<file path="src/rtl/arbiter.sv">
// arbiter
//
// Fixed-priority, sequential-service request arbiter. When idle, the arbiter
// captures a snapshot of `request`. Every requester in the snapshot then gets
// exactly one single-cycle grant, one per cycle, in ascending bit order.
// Bit 0 has the highest priority. While the snapshot is being drained, `stall`
// is high and `request` is not sampled.
//
// Ports:
//   clk      in   rising-edge clock
//   reset_b  in   asynchronous active-low reset
//   request  in   [N-1:0] request vector, sampled only while stall = 0
//   grant    out  [N-1:0] registered grant, one-hot or zero
//   stall    out  registered, high while snapshot still has ungranted bits
module arbiter #(
    parameter int unsigned N = 8
) (
    input  logic         clk,
    input  logic         reset_b,
    input  logic [N-1:0] request,
    output logic [N-1:0] grant,
    output logic         stall
);

    localparam logic [N-1:0] One = N'(1);

    logic [N-1:0] pending_q;
    logic [N-1:0] pending_d;
    logic [N-1:0] grant_d;
    logic         stall_d;
    logic [N-1:0] src;

    always_comb begin
        // Draining works from the stored snapshot; idle works from the live request.
        src       = stall ? pending_q : request;
        // Two's-complement trick isolates the lowest set bit.
        grant_d   = src & (~src + One);
        pending_d = src & ~grant_d;
        stall_d   = |pending_d;
    end

    always_ff @(posedge clk or negedge reset_b) begin
        if (!reset_b) begin
            pending_q <= '0;
            grant     <= '0;
            stall     <= 1'b0;
        end else begin
            pending_q <= pending_d;
            grant     <= grant_d;
            stall     <= stall_d;
        end
    end

endmodule

</file>
<file path="config.mk">
export PLATFORM = ihp-sg13g2
export DESIGN_NAME = arbiter
export DESIGN_NICKNAME = d
export VERILOG_FILES = /design/src/rtl/arbiter.sv
export SDC_FILE = /design/constraint.sdc
export NUM_CORES = 1
export LEC_CHECK = 0
export ABC_AREA = 1
export BUFFER_PORTS_ARGS = -buffer_cell sg13g2_buf_4
export CAP_MARGIN = 20
export CORE_UTILIZATION = 28
export CTS_BUF_LIST = sg13g2_buf_8
export CTS_CLUSTER_SIZE = 6
export DETAILED_ROUTE_END_ITERATION = 8
export PLACE_DENSITY_LB_ADDON = 0.05
export SYNTH_ARGS = -nofsm -noshare
export SYNTH_HDL_FRONTEND = slang
export SYNTH_SLANG_ARGS = --single-unit
</file>
<file path="constraint.sdc">
create_clock -name clk -period 1.5 [get_ports clk]
set_input_delay 0.075 -clock clk [delete_from_list [all_inputs] [get_ports clk]]
set_output_delay 0.075 -clock clk [all_outputs]
set_load 0.05 [all_outputs]
</file>
Yosys cells after proc, flatten, opt, wreduce, memory -nomap -nowiden. Cells that the tools add are included.

Bitwise gates (word level): 4. Add/sub/neg operators: 1. Reduce and logical (&&, ||, !) cells: 1. Mux-type cells: 1.

Operators by type and width (count): 8-bit bitwise AND (2); 8-bit NOT (2); 8-bit by 1-bit adder with 8-bit output (second input constant) (1); 8-bit 2-to-1 mux (1); 8-bit OR reduction (1).

Register bits: 17. Output and inout port bits: 9. Word-level logic and storage cells: 10.

Logic depth before layout (Yosys ltp).
Word-level depth: 7. Depth in mapped cells: 11.

Worst setup path after synthesis. OpenSTA, ideal clock, no wires.

Kind: register to register. Start point: reg stall. End point: reg stall. Stages on the path, launching flop included: 9. Slack: 0.297 ns. Required time: 1.381 ns. Setup time: 0.119 ns. Arrival: 1.085 ns. Clock period less this slack: 1.203 ns. Path through: dfrbpq_1 -> buf_16 -> o21ai_1 -> nor3_2 -> nand2_2 -> nor2_2 -> nand2_2 -> nand2b_2 -> nand2_2.

Word-level cells in the longest chain between the ends: 7.

RTL lines: start, declared (RTL line 22) `output logic stall`; start signal, assigned (RTL line 50) `stall <= stall_d;`; 8-bit 2-to-1 mux (*) (RTL line 35) `src = stall ? pending_q : request;`; 8-bit NOT (RTL line 37) `grant_d = src & (~src + One);`; 8-bit by 1-bit adder with 8-bit output (RTL line 37); 8-bit bitwise AND (RTL line 37); 8-bit NOT (RTL line 38) `pending_d = src & ~grant_d;`; 8-bit bitwise AND (*) (RTL line 38); 8-bit OR reduction (*) (RTL line 39) `stall_d = |pending_d;`; named net stall_d (RTL line 30) `logic stall_d;`.

The timed path passes the listed nets; every way through them passes the cells marked *.

Worst setup path in the final report. Same ends and word-level chain as after synthesis.

==> impl_results.md <==
- Outcome: finished, final reports clean
- R2R depth: 8
- First-pass GRT wire length: 3290 um
- Clock root cell: buf_8
- Crit start category: flop
- Worst-path cell chain: buf_1, o21ai_1, nor3_2, nand2_2, nor2_2, nand2_2, nand2b_2, nand2_2
- Final min period: 1180 ps
- Netlist cell types: 18
- Share of cells above drive strength 1: 0.390
- Hpwl dp: 1650 um
- Complex-gate fraction of the synthesized area: 0.0342
- Hold slack: 118 ps
- Wl on Metal2: 1110 um
- Initial antenna violation count: 0
- Synth Warn #: 1
- Final Hold Viols: 0
- Max IR drop VDD: 15200 uV
- RSZ-0062 raised after global routing: false
- Most common cell on crit path: nand2_2
- Synth Register Bits: 16
- # Max-Cap Violations: 0
- Die width: 104 um
- Io pins: 19
- Largest net degree at the start of global routing: 9
- Worst-path fanout max: 6
- Post-CTS sizing: 0
- GRT overflow: 0
- Arr. time, crit path: 1200 ps
- Crit path capture type: flop
- Rows: 17
- Hold Path Class: in2reg
- Buffers added on ports: 18
- Initial core utilization: 0.302
- Post-DP Area: 1570 um2
- Clk sinks: 16
- CP required: 1520 ps
- Highest Signal Layer: Metal3
- Reg-to-Reg Start: stall$_DFF_PN0_
- Cell area after layout: 1690 um2
- Placer Congestion: 0.453
- CTS clk-pin slew, worst paths: 20 ps
- Wire per inst: 20.3 um
- P per Cell Area: 1070 nW/um2
- CP Class: reg2reg
- Worst Path Buf+Inv: 1
- Clk buf depth: 2
- Die height: 104 um
- Worst setup path startpoint: stall$_DFF_PN0_
- Area growth from synthesis to layout: 27.4%
- Setup WS post-layout: 319 ps
- Insertion delay to the later sink of the worst-skew pair: 140 ps
- Post-synthesis sequential area ratio: 0.592
- Worst R2R End: stall$_DFF_PN0_
- Pins over their fanout limit: 0
- Leak pwr: 177 nW
- Register area: 784 um2
- Worst-Margin Slew: 232 ps
- Setup bufs post-CTS: 0
- Syn avg cell area: 17.9 um2
- Post-synthesis xor/xnor area fraction: 0
- Area of the multi-input gates: 428 um2
- Routed wl Metal4: 0 um
- Rel. slew slack: 0.908
- Simple-gate share of the synthesized area: 0.289
- GRT Util Overall: 0.0316
- Post-CTS Hold Fix Bufs: 0
- Post-Synthesis Cell Area: 1320 um2
- Syn_nets: 84
- Fillers: 291
- Levels on crit path: 8
- Vias in the first global route: 534
- Vias per inst: 4.88
- Commonest non-fill, non-tap cell in the layout: buf_4
- Htree depth: 2
- Final ANT Viol Nets: 0
- Largest stage delay on the critical path: 250 ps
- DR DRC count: 0
- Clock skew: 1.69 ps
- DR WL Metal3: 914 um
- Cell family with most CP delay: simple AND/OR/NAND/NOR gates
- Critical path's slowest cell: dfrbpq_1
- Drt pass-1 iters: 2
- Sum Neg Setup Slack: 0 ps
- Final Setup Violations: 0
- Place WS: 308 ps
- Routed WL: 2030 um
- Commonest cells after routing, fill and taps aside: 18 x buf_4, 16 x dfrbpq_1, 9 x nand2_2, 9 x inv_1, 9 x nor2_1
- DR vias: 488
- Reg2reg setup slack: 320 ps
- Ant. Diodes: 0
- Main combinational cell family by area after synthesis: simple AND/OR/NAND/NOR gates
- Tap Cells: 0
- Upper clock frequency limit: 847 MHz
- Clock buffer count from CTS: 5
- Proportion of synthesized area in mux cells: 0
- Final period util: 0.787
- Core Area: 4380 um2
- Nets: 112
- Synthesized instance count: 74
- Worst Setup EP: stall$_DFF_PN0_
- Die Footprint: 10800 um2
- Starting DRT DRC Count: 13
- Fin util: 0.385
- Max Transition Viols Final: 0
- CTS tree: done
[report_power, final]
part	total, W	internal, W	switching (W)
Clock	0.000357	0.000244	0.000112
Sequential	0.000817	0.000785	0.0000322
Combinational	0.000624	0.000244	0.000380
[worst register-to-register path, delay by kind of cell, from the launching register on]
family,cells,stage delay [ps]
buffers and inverters,1,170
AOI/OAI and AO/OA,1,150
DFF,1,250
and+or+nand+nor,6,490
[layer usage]
layer / GRT usage / vias to the layer above
Metal5: 0 / -
Metal3: 0.0527 / 0
Metal2: 0.0765 / 195
Metal4: 0 / 0
Metal1: - / 293
[worst min path at each step]
stage,from,slack [ps],cells after the start,to
5_1_grt,request[0],120,2,pending_q[1]$_DFF_PN0_
2_1_floorplan,reset_b,170,0,grant[0]$_DFF_PN0_
3_3_place_gp,request[0],260,3,grant[0]$_DFF_PN0_
4_1_cts,request[0],110,3,grant[0]$_DFF_PN0_
6_report,request[0],120,3,grant[0]$_DFF_PN0_
3_5_place_dp,request[0],260,3,grant[0]$_DFF_PN0_
[cells in the mapped netlist]
cell / number / area (um2)
nand2_1: 5 / 36.3
o21ai_1: 3 / 27.2
dfrbpq_1: 16 / 784
a21oi_1: 2 / 18.1
nand3_1: 1 / 9.07
inv_2: 1 / 7.26
nand2_2: 9 / 98.0
nor2b_2: 1 / 12.7
nor3_1: 2 / 18.1
nor3_2: 1 / 16.3
inv_4: 1 / 10.9
nor2b_1: 3 / 27.2
buf_16: 1 / 45.4
nand2b_1: 7 / 63.5
nor2_1: 9 / 65.3
inv_1: 9 / 49.0
nand2b_2: 1 / 14.5
nor2_2: 2 / 21.8
[sequential cells by signal (all words and copies together), names as in the netlist]
| signal | cells |
|---|---|
| stall | 1 |
| grant | 8 |
| pending_q | 7 |
[through the flow]
| stage | total power [W] | std cells |
|---|---|---|
| floorplan | 0.00131 | 74 |
| global route | 0.00190 | 100 |
| CTS | 0.00182 | 100 |
| finish | 0.00180 | 100 |
| detailed placement | 0.00146 | 95 |
| global placement | 0.00146 | 95 |
[cell type report]
| cell class | count | area share |
|---|---|---|
| Multi-Input combinational cell | 46 | 0.254 |
| Sequential cell | 16 | 0.465 |
| Inverter | 11 | 0.0398 |
| Clock buffer | 5 | 0.0699 |
| Timing Repair Buffer | 22 | 0.172 |
[kinds of logic (layout without fill, tap and decap cells)]
family / Yosys count / after routing
and+or+nand+nor: 41 / 41
DFF: 16 / 16
buffers and inverters: 12 / 38
AOI/OAI and AO/OA: 5 / 5
(Power assumes the default switching activity.)
